$ cat config.mk
export PLATFORM = ihp-sg13g2
export DESIGN_NAME = spi_slave
export DESIGN_NICKNAME = d
export VERILOG_FILES = /design/src/rtl/spi_slave.sv
export SDC_FILE = /design/constraint.sdc
export NUM_CORES = 1
export LEC_CHECK = 0
export BUFFER_PORTS_ARGS = -buffer_cell sg13g2_buf_2
export CAP_MARGIN = 10
export CORE_ASPECT_RATIO = 2
export CORE_MARGIN = 24
export CORE_UTILIZATION = 30
export DETAILED_ROUTE_END_ITERATION = 8
export SLEW_MARGIN = 0
export SYNTH_ARGS = -nofsm -noshare
export SYNTH_HDL_FRONTEND = slang
export SYNTH_SLANG_ARGS = --single-unit
$ cat constraint.sdc
create_clock -name iClk -period 3.3 [get_ports iClk]
set_clock_uncertainty 0.15 [all_clocks]
set_input_delay 0.165 -clock iClk [delete_from_list [all_inputs] [get_ports iClk]]
set_output_delay 0.165 -clock iClk [all_outputs]
set_load 0.05 [all_outputs]
$ cat src/rtl/spi_slave.sv
// SPI slave endpoint, fully synchronous to iClk: SPI pins are synchronised and edge-detected.
// All four CPOL/CPHA modes; MSB-first words; one-deep transmit holding register.
module spi_slave #(
    parameter int                    DATA_WIDTH  = 8,
    parameter int                    SYNC_STAGES = 2,
    parameter logic [DATA_WIDTH-1:0] TX_IDLE     = {DATA_WIDTH{1'b1}}
) (
    input  logic                  iClk,
    input  logic                  iRstN,
    input  logic                  iCpol,
    input  logic                  iCpha,
    input  logic                  iSpiCs,
    input  logic                  iSpiClk,
    input  logic                  iSpiMosi,
    output logic                  oSpiMiso,
    output logic                  oSpiMisoOe,
    input  logic [DATA_WIDTH-1:0] iTxData,
    input  logic                  iTxValid,
    output logic                  oTxReady,
    output logic [DATA_WIDTH-1:0] oRxData,
    output logic                  oRxValid,
    output logic                  oBusy
);

    localparam int CW = $clog2(DATA_WIDTH + 1);

    typedef enum logic {
        S_IDLE   = 1'b0,
        S_ACTIVE = 1'b1
    } state_t;

    state_t r_state;
    state_t w_state_next;

    logic [SYNC_STAGES-1:0] r_cs_sync;
    logic [SYNC_STAGES-1:0] r_clk_sync;
    logic [SYNC_STAGES-1:0] r_mosi_sync;
    logic                   r_sclk_prev;

    logic [CW-1:0]         r_bit_cnt;
    logic [DATA_WIDTH-1:0] r_rx_shift;
    logic [DATA_WIDTH-1:0] r_tx_shift;
    logic [DATA_WIDTH-1:0] r_rx_data;
    logic                  r_rx_valid;
    logic [DATA_WIDTH-1:0] r_hold;
    logic                  r_hold_valid;
    logic                  r_miso;
    logic                  r_oe;
    logic                  r_busy;

    logic                  w_cs;
    logic                  w_sclk;
    logic                  w_mosi;
    logic                  w_rise;
    logic                  w_fall;
    logic                  w_lead;
    logic                  w_trail;
    logic                  w_sample_edge;
    logic                  w_shift_edge;
    logic                  w_start;
    logic                  w_abort;
    logic                  w_sample;
    logic                  w_shift;
    logic                  w_load;
    logic                  w_capture;
    logic [DATA_WIDTH-1:0] w_load_word;

    // Synchronisers reset to the bus idle levels so no phantom edge appears after reset.
    always_ff @(posedge iClk) begin
        if (!iRstN) begin
            r_cs_sync   <= '1;
            r_clk_sync  <= {SYNC_STAGES{iCpol}};
            r_mosi_sync <= '0;
            r_sclk_prev <= iCpol;
        end else begin
            r_cs_sync   <= {r_cs_sync[SYNC_STAGES-2:0], iSpiCs};
            r_clk_sync  <= {r_clk_sync[SYNC_STAGES-2:0], iSpiClk};
            r_mosi_sync <= {r_mosi_sync[SYNC_STAGES-2:0], iSpiMosi};
            r_sclk_prev <= w_sclk;
        end
    end

    assign w_cs   = r_cs_sync[SYNC_STAGES-1];
    assign w_sclk = r_clk_sync[SYNC_STAGES-1];
    assign w_mosi = r_mosi_sync[SYNC_STAGES-1];

    assign w_rise        = w_sclk & ~r_sclk_prev;
    assign w_fall        = ~w_sclk & r_sclk_prev;
    assign w_lead        = iCpol ? w_fall : w_rise;
    assign w_trail       = iCpol ? w_rise : w_fall;
    assign w_sample_edge = iCpha ? w_trail : w_lead;
    assign w_shift_edge  = iCpha ? w_lead : w_trail;

    always_ff @(posedge iClk) begin
        if (!iRstN) begin
            r_state <= S_IDLE;
        end else begin
            r_state <= w_state_next;
        end
    end

    always_comb begin
        w_state_next = r_state;
        w_start      = 1'b0;
        w_abort      = 1'b0;
        w_sample     = 1'b0;
        w_shift      = 1'b0;
        case (r_state)
            S_IDLE: begin
                if (!w_cs) begin
                    w_state_next = S_ACTIVE;
                    w_start      = 1'b1;
                end
            end
            S_ACTIVE: begin
                if (w_cs) begin
                    w_state_next = S_IDLE;
                    w_abort      = 1'b1;
                end else begin
                    w_sample = w_sample_edge;
                    w_shift  = w_shift_edge;
                end
            end
            default: w_state_next = S_IDLE;
        endcase
    end

    // CPHA=0 presents its first MSB before any clock edge, so it loads at selection.
    assign w_load      = (w_start & ~iCpha) | (w_shift & (r_bit_cnt == '0));
    assign w_load_word = r_hold_valid ? r_hold : TX_IDLE;
    assign w_capture   = iTxValid & ~r_hold_valid;

    always_ff @(posedge iClk) begin
        if (!iRstN) begin
            r_bit_cnt    <= '0;
            r_rx_shift   <= '0;
            r_tx_shift   <= '0;
            r_rx_data    <= '0;
            r_rx_valid   <= 1'b0;
            r_hold       <= '0;
            r_hold_valid <= 1'b0;
            r_miso       <= 1'b0;
            r_oe         <= 1'b0;
            r_busy       <= 1'b0;
        end else begin
            r_rx_valid <= 1'b0;
            if (w_start) begin
                r_busy <= 1'b1;
                r_oe   <= 1'b1;
            end
            if (w_abort) begin
                r_busy     <= 1'b0;
                r_oe       <= 1'b0;
                r_bit_cnt  <= '0;
                r_rx_shift <= '0;
                r_tx_shift <= '0;
                r_miso     <= 1'b0;
            end
            if (w_sample) begin
                r_rx_shift <= {r_rx_shift[DATA_WIDTH-2:0], w_mosi};
                if (r_bit_cnt == CW'(DATA_WIDTH - 1)) begin
                    r_rx_data  <= {r_rx_shift[DATA_WIDTH-2:0], w_mosi};
                    r_rx_valid <= 1'b1;
                    r_bit_cnt  <= '0;
                end else begin
                    r_bit_cnt <= r_bit_cnt + CW'(1);
                end
            end
            if (w_load) begin
                r_tx_shift <= w_load_word;
                r_miso     <= w_load_word[DATA_WIDTH-1];
            end else if (w_shift) begin
                r_tx_shift <= {r_tx_shift[DATA_WIDTH-2:0], 1'b0};
                r_miso     <= r_tx_shift[DATA_WIDTH-2];
            end
            // A load from an empty register takes TX_IDLE, leaving room for a same-cycle capture.
            if (w_load && r_hold_valid) begin
                r_hold_valid <= 1'b0;
            end else if (w_capture) begin
                r_hold       <= iTxData;
                r_hold_valid <= 1'b1;
            end
        end
    end

    assign oSpiMiso   = r_miso;
    assign oSpiMisoOe = r_oe;
    assign oTxReady   = ~r_hold_valid;
    assign oRxData    = r_rx_data;
    assign oRxValid   = r_rx_valid;
    assign oBusy      = r_busy;

endmodule

==> results_dict.tcl, run 1 <==
set metrics [dict create \
    clock-sinks 46 \
    grt_setup_unrepaired "false" \
    utilization 0.3716 \
    routed.top_layer "Metal4" \
    nNetsFinal 333 \
    status "finished, final reports clean" \
    drv_slew 0 \
    p_switching_uw 183.0 \
    drt_first_pass_iters 4 \
    die_w_um 129.8 \
    grt_overflow 0 \
    wl_per_cell_um 21.43 \
    final_antenna_net_count 0 \
    grt_max_degree 9 \
    rows 42 \
    die-area_sq_um 27450 \
    cp-start-kind "flip-flop" \
    post_cts_resized 0 \
    ys_top_cells_by_area "dfrbpq_1, nand2_1, a21oi_1" \
    final_cell_mix "dfrbpq_1, tiehi, buf_2" \
    ys_types 30 \
    worstPathCellList "inv_1 > a21oi_1 > o21ai_1 > a221oi_1 > a21o_1" \
    synth_area_sq_um 4012 \
    numCtsBuffers 9 \
    finalHoldViolCount 0 \
    cts_tree "built" \
    chipHeight_um 211.5 \
    clock_path_buffers 2 \
    yosysTopAreaCellShare 0.5617 \
    num_vias 1727 \
    tightestPinTransition_ps 544.7 \
    place_inst 303 \
    drc 0 \
    fill_cells 837 \
    period_needed_ps 1396 \
    fin_area_sq_um 4814 \
    wl_metal3_um 2453 \
    grt_pass1_vias 1741 \
    diodes 0 \
    syn_avg_cell_area_sq_um 17.52 \
    ys_ff_latch 46 \
    wirelength_metal2_um 4221 \
    pwr-share-seq 0.657 \
    synth_cells 229 \
    viasPerCell 5.448 \
    fin_cells 317 \
    hpwl_um 5457 \
    clk_latency_ps 170 \
    criticalPathCategory "flip-flop to flip-flop" \
    synth_warnings 1 \
    start_util 0.3097 \
    crit_family "compound AO/OA/AOI/OAI gates" \
    pwr-share-clk 0.289 \
    drive_gt1_frac 0.1420 \
    required_ps 3200 \
    yosysSeqAreaShare 0.5617 \
    grtUsageTotal 0.03594 \
    drt_iter0_drc 88 \
    hp-class "input port to flip-flop" \
    wirelength_um 6793 \
    slew_headroom 0.7828 \
    endpoint_kind "flip-flop" \
    crit_buf_inv 1 \
    routabilityCongestion 0.4743 \
    yosysTopAreaCell "dfrbpq_1" \
    p_int_uw 998.4 \
    cp.arrival_ps 1300 \
    final-setup-viol-count 0 \
    htreeDepth 3 \
    drv_fanout 0 \
    metal4_length_um 118 \
    irDropWorstVdd_uv 3144 \
    tns_ps 0 \
    n_tap_cell 0 \
    leakagePower_nw 525.8 \
    path_max_fanout 8 \
    cts.clk_slew.worst_paths_ps 30 \
    critPathSlowestCell "a221oi_1" \
    max_stage_delay_ps 360 \
    core_area_sq_um 12950 \
    area_growth_pct 19.99 \
    grt_pass1_wl_um 11100 \
    placement.io_buffers 28 \
    cts-root-buf "buf_8" \
    antenna_found_initial 0 \
    cap_violations 0 \
    pin_count 29 \
    comb_power_share 0.054 \
    swShare 0.1548 \
    period_share 0.4231 \
    powerDensity_nw_per_um2 245.6 \
    power_mw 1.182 \
    max_freq_ghz 0.7162 \
    place_area_sq_um 4541 \
]
worst reg2reg max path: stages (launching register included):
cell and delay (ps):
dfrbpq_1 280, inv_1 110, a21oi_1 90, o21ai_1 70, a221oi_1 360, a21o_1 220
path summary, 6_finish.rpt:
check	start	end	slack, ps	depth (start not counted)
max	r_state	r_tx_shift[2]	1900	5
min	iTxData[3]	r_hold[3]	10	3
max reg2reg	r_state	r_tx_shift[2]	1900	5
min reg2reg	r_mosi_sync[0]	r_mosi_sync[1]	120	1
timing repair:
action                                 in CTS  in global routing
hold buffers                                2                  1
endpoints found under the hold margin       2                  1
setup buffers                               0                  0
metrics by stage:
stage / hold WS, ps / worst slack [ps]
6_report: 11.30 / 1904
5_1_grt: 7.077 / 1756
4_1_cts: 0.7729 / 1910
3_5_place_dp: 112.1 / 1875
3_3_place_gp: 111.9 / 1844
2_1_floorplan: 99.03 / 2091
per-layer routing:
metal,track usage,up-vias
Metal1,-,962
Metal2,0.1069,746
Metal3,0.04463,19
Metal4,0,0
Metal5,0,-
cell type report:
class / count / area, sq um / share of cell area
inverter: 6 / 32.66 / 0.006785
tie: 46 / 333.8 / 0.06936
timing repair buffer: 47 / 419.1 / 0.08707
multi-input combinational: 161 / 1551 / 0.3223
clock buffer: 9 / 212.3 / 0.04410
clock inverter: 2 / 10.89 / 0.002262
sequential: 46 / 2253 / 0.4681
flip-flops by register name (all words and copies together) (netlist names):
name	flops
r_cs_sync	2
oBusy	1
r_tx_shift	7
r_state	1
oRxValid	1
r_clk_sync	2
r_bit_cnt	4
oRxData	8
oSpiMiso	1
r_rx_shift	7
r_sclk_prev	1
r_hold_valid	1
r_mosi_sync	2
r_hold	8
cells in the mapped netlist, drive strengths merged:
library cell,instances
nor4,8
a21o,13
xor2,2
nand2b,11
nor2b,6
o21ai,14
a221oi,3
a21oi,19
or2,1
buf,15
tiehi,1
nor3,18
dfrbpq,46
nand2,28
nand3,18
and2,5
inv,6
nor2,11
nand4,1
mux2,3
power groups by stage:
| stage | clock network (mW) | logic, mW | registers, mW |
|---|---|---|---|
| 2_1_floorplan | 0 | 0.0450 | 0.782 |
| 3_3_place_gp | 0 | 0.0615 | 0.783 |
| 3_5_place_dp | 0 | 0.0620 | 0.783 |
| 4_1_cts | 0.350 | 0.0636 | 0.776 |
| 5_1_grt | 0.371 | 0.0728 | 0.777 |
| 6_report | 0.342 | 0.0644 | 0.776 |
cells by family (layout without fill, tap and decap cells):
family,after synthesis,after routing,synth area share
AOI/OAI and AO/OA,49,49,0.1266
xor gates and xnor gates,2,2,0.007237
buffers and inverters,21,64,0.04975
DFF,46,46,0.5617
muxes,3,3,0.01402
other,1,46,0.001809
and+or+nand+nor,107,107,0.2388
Note: power is estimated with default switching activity, not from simulation.
==> run 2, diff against run 1 <==
Clock period 3.3 ns to 1.3 ns, I/O delays scaled along.
==> run 2 against run 1 <==
- die area is the same
- first-iteration DRC count grew 22%
- final cell count grew 7.9%
- non-clock buffer count grew 25
- power grew to 2.6 times the previous value
- critical path depth grew 1
- hold slack gained 49 ps
==> results_dict.tcl, run 2 (synthesized netlist as in run 1, its figures left out) <==
set metrics [dict create \
    status "finished, final reports clean" \
    wl_metal3_um 2450 \
    core_area_sq_um 12950 \
    final-setup-viol-count 0 \
    drv_fanout 0 \
    clock_path_buffers 2 \
    antenna_found_initial 0 \
    path_max_fanout 6 \
    worstPathCellList "nor4_2 > buf_2 > buf_1 > nor3_1 > nor4_1 > a21o_1" \
    grt_setup_unrepaired "true" \
    viasPerCell 5.386 \
    drc 0 \
    max_freq_ghz 0.8083 \
    wl_per_cell_um 21.51 \
    htreeDepth 3 \
    cts-root-buf "buf_8" \
    endpoint_kind "flip-flop" \
    clock-sinks 46 \
    placement.io_buffers 28 \
    crit_family "simple AND/OR/NAND/NOR gates" \
    powerDensity_nw_per_um2 585.3 \
    wirelength_um 7358 \
    area_growth_pct 29.04 \
    tightestPinTransition_ps 284.5 \
    cap_violations 0 \
    final_cell_mix "tiehi, dfrbpq_1, buf_2" \
    grt_overflow 0 \
    final_common_cell "tiehi" \
    finalHoldViolCount 0 \
    die-area_sq_um 27450 \
    drt_first_pass_iters 4 \
    diodes 0 \
    setup_slack_ps 62.86 \
    cp.arrival_ps 1150 \
    grt_pass1_vias 1834 \
    slew_headroom 0.8865 \
    fill_cells 810 \
    irDropWorstVdd_uv 6744 \
    drt_iter0_drc 107 \
    start_util 0.3097 \
    criticalPathCategory "flip-flop to flip-flop" \
    hpwl_um 5805 \
    leakagePower_nw 509.8 \
    pin_count 29 \
    max_stage_delay_ps 190 \
    num_vias 1842 \
    wirelength_metal2_um 4701 \
    crit_buf_inv 2 \
    grt_pass1_wl_um 11890 \
    chipHeight_um 211.5 \
    hold_slack_ps 60.31 \
    clk_latency_ps 180 \
    die_w_um 129.8 \
    n_tap_cell 0 \
    rows 42 \
    routabilityCongestion 0.4649 \
    pre_cts_ws_ps -27.41 \
    nNetsFinal 358 \
    cp-start-kind "flip-flop" \
    required_ps 1210 \
    cts_tree "built" \
    grtUsageTotal 0.03923 \
    hp-class "input port to flip-flop" \
    grt_max_degree 9 \
    drive_gt1_frac 0.1813 \
    drv_slew 0 \
    numCtsBuffers 9 \
    period_needed_ps 1237 \
    period_share 0.9516 \
    critPathSlowestCell "dfrbpq_1" \
    final_antenna_net_count 0 \
    metal4_length_um 206 \
    cts.clk_slew.worst_paths_ps 30 \
]
[run 2: changes by cell type in the layout (fill, tap and decap cells not counted), moves of 2 or more]
cell           delta
nor4_2            +3
buf_2             +7
dlygate4sd3_1    +10
nor4_1            -3
buf_4             +2
buf_1             +5
[run 2: cell type report]
| type | instances | area (sq um) | share of cell area |
|---|---|---|---|
| inverter | 6 | 32.66 | 0.006309 |
| clock inverter | 2 | 10.89 | 0.002103 |
| multi-input combinational | 161 | 1597 | 0.3084 |
| sequential | 46 | 2255 | 0.4357 |
| clock buffer | 9 | 212.3 | 0.04101 |
| timing repair buffer | 72 | 734.8 | 0.1420 |
| tie | 46 | 333.8 | 0.06449 |
[run 2: where the power goes]
part | switching, mW | internal, mW
Sequential | 0.0147 | 1.96
Combinational | 0.107 | 0.0917
Clock | 0.348 | 0.512
[run 2: repair_timing]
item	4_1_cts	5_1_grt
hold buffers	13	0
setup buffers	1	3
pin swaps	1	3
endpoints found under the hold margin	12	0
cloned	0	0
setup endpoints to repair	7	19
gates resized for setup	0	14
[run 2: layer usage]
metal	vias up	track usage	share of wire
Metal1	1014	-	-
Metal2	792	0.1210	0.64
Metal3	36	0.04539	0.33
Metal4	0	0	0.028
Metal5	-	0	0
[run 2: worst paths after layout]
path / startpoint / end / slack [ps] / cells past startpoint
worst max-delay path: r_bit_cnt[3] / r_tx_shift[3] / 60 / 6
worst min-delay path: iCpol / r_sclk_prev / 60 / 3
worst max register to register: r_bit_cnt[3] / r_tx_shift[3] / 60 / 6
worst min register to register: r_mosi_sync[0] / r_mosi_sync[1] / 110 / 1
[run 2: worst reg2reg max path: cells and delay by family (launching register included)]
family          cells  stage delay (ps)
simple gates        3              410
buf+inv             2              260
flops               1              190
compound gates      1              120
[run 2: metrics by stage]
stage / utilization / instance area, sq um / power (mW) / instances / setup TNS, ps
after floorplan: - / 4338 / 2.100 / 274 / 0
after global placement: 0.3584 / 4643 / 2.146 / 314 / -1.063
after detailed placement: 0.3584 / 4643 / 2.149 / 314 / -123.2
after CTS: 0.3927 / 5088 / 3.045 / 339 / 0
after global routing: 0.3996 / 5176 / 3.132 / 342 / -12.80
final: 0.3996 / 5176 / 3.030 / 342 / 0
==> run 3, diff against run 2 <==
Settings changed: CORE_UTILIZATION 30 to 51, PLACE_DENSITY set to 0.73.
Clock period 1.3 ns to 1.35 ns, I/O delays scaled along.
==> run 3 against run 2 <==
- first-iteration DRC count increased by 14%
- hold slack improved by 56 ps
- sequential power decreased by 4%
- sequential cell count unchanged
- final cell count decreased by 1.2%
- cell area decreased by 2.3%
- critical path depth unchanged
==> results_dict.tcl, run 3 (synthesized netlist as in run 1, its figures left out) <==
set metrics [dict create \
    status "finished, final reports clean" \
    antenna_found_initial 0 \
    pwr-share-seq 0.724 \
    diodes 0 \
    swShare 0.1514 \
    utilization 0.6697 \
    comb_power_share 0.073 \
    required_ps 1310 \
    cp-startpoint "iRstN" \
    pin_count 29 \
    cpMostUsedCell "dlygate4sd3_1" \
    criticalPathCategory "input port to flip-flop" \
    endpoint_kind "flip-flop" \
    finalHoldViolCount 0 \
    cts.clk_slew.worst_paths_ps 40 \
    hpwl_um 5353 \
    irDropWorstVdd_uv 8670 \
    clk_latency_ps 230 \
    r2r_end "r_tx_shift[2]" \
    grt_pass1_wl_um 11320 \
    power_mw 2.611 \
    drive_gt1_frac 0.1627 \
    chipHeight_um 173.4 \
    grtUsageTotal 0.05428 \
    wirelength_um 7093 \
    area_growth_pct 26.01 \
    p_switching_uw 395.2 \
    tightestPinTransition_ps 295.9 \
    grt_max_degree 9 \
    worstPathCellList "dlygate4sd3_1 > buf_2 > buf_1 > nor2b_1 > a21o_1 > dlygate4sd3_1" \
    clock_path_buffers 2 \
    grt_pass1_vias 1787 \
    leakagePower_nw 181.0 \
    wl_per_cell_um 20.99 \
    critPathSlowestCell "dlygate4sd3_1" \
    die-area_sq_um 19200 \
    powerDensity_nw_per_um2 516.4 \
    n_tap_cell 0 \
    fin_cells 338 \
    clock-sinks 46 \
    cts_tree "built" \
    slew_headroom 0.8820 \
    cp.arrival_ps 1290 \
    cp-start-kind "input port" \
    place_area_sq_um 4610 \
    routabilityCongestion 0.4816 \
    htreeDepth 3 \
    path_max_fanout 8 \
    period_share 0.9876 \
    numCtsBuffers 9 \
    grt_setup_unrepaired "true" \
    num_vias 1854 \
    drv_fanout 0 \
    max_freq_ghz 0.7501 \
    core_area_sq_um 7548 \
    r2r_cells 6 \
    cts-root-buf "buf_4" \
    place_inst 310 \
    drc 0 \
    placement.io_buffers 28 \
    period_needed_ps 1333 \
    die_w_um 110.7 \
    cp-endpoint "r_clk_sync[0]" \
    drt_iter0_drc 122 \
    p_int_mw 2.215 \
    cap_violations 0 \
    tns_ps 0 \
    start_util 0.5315 \
    hold_slack_ps 116.2 \
    rows 32 \
    final_antenna_net_count 0 \
    final_cell_mix "tiehi, dfrbpq_1, buf_2" \
    regToRegStartpoint "r_state" \
    grt_overflow 0 \
    final_common_cell "tiehi" \
    fin_area_sq_um 5055 \
    pre_cts_ws_ps -31.01 \
    drv_slew 0 \
    pwr-share-clk 0.203 \
    final-setup-viol-count 0 \
    viasPerCell 5.485 \
    ff2ff_setup_slack_ps 90 \
    nNetsFinal 354 \
    max_stage_delay_ps 360 \
    setup_slack_ps 16.76 \
    drt_first_pass_iters 4 \
    hp-class "flip-flop to flip-flop" \
]
-- run 3: cell types whose count changed in the layout (fill, tap and decap cells not counted), moves of 2 or more --
cell and delta:
dlygate4sd3_1 +2, buf_4 +9, buf_1 -2, buf_8 -9
buf_2 -4
-- run 3: layout make-up --
class                      instances  area (sq um)
fill                             375          2493
sequential                        46          2255
multi-input combinational        161          1575
timing repair buffer              68         716.7
tie                               46         333.8
clock buffer                       9         130.6
inverter                           6         32.66
clock inverter                     2         10.89
-- run 3: timing repair --
action,in CTS,in global routing
setup endpoints to repair,7,18
pin swaps,1,1
hold buffers,15,0
setup buffers,1,1
endpoints found under the hold margin,19,0
gates resized for setup,0,9
-- run 3: routing by layer --
metal / wire [um] / share of wire / GRT usage / vias to the layer above
Metal1: - / - / - / 1003
Metal2: 4449 / 0.63 / 0.1636 / 803
Metal3: 2359 / 0.33 / 0.06507 / 48
Metal4: 283 / 0.040 / 0 / 0
Metal5: 0 / 0 / 0 / -
-- run 3: power by group through the flow --
| stage | Sequential [mW] | Combinational (mW) | Clock, mW |
|---|---|---|---|
| global placement | 1.91 | 0.154 | 0 |
| finish | 1.89 | 0.191 | 0.530 |
| detailed placement | 1.91 | 0.157 | 0 |
| CTS | 1.89 | 0.186 | 0.552 |
| global route | 1.89 | 0.210 | 0.617 |
| floorplan | 1.91 | 0.110 | 0 |
-- run 3: critical path, delay by kind of cell --
| kind | cells | cell delay (ps) |
|---|---|---|
| compound gates | 1 | 100 |
| buf+inv | 4 | 990 |
| simple gates | 1 | 140 |
-- run 3: worst min path at each step --
stage | end | start | slack, ps | cells past startpoint
floorplan | r_mosi_sync[0] | iSpiMosi | 9 | 1
global placement | r_mosi_sync[0] | iSpiMosi | 70 | 2
detailed placement | r_mosi_sync[0] | iSpiMosi | 80 | 2
CTS | r_mosi_sync[1] | r_mosi_sync[0] | 120 | 1
global route | r_mosi_sync[1] | r_mosi_sync[0] | 130 | 1
finish | r_mosi_sync[1] | r_mosi_sync[0] | 120 | 1
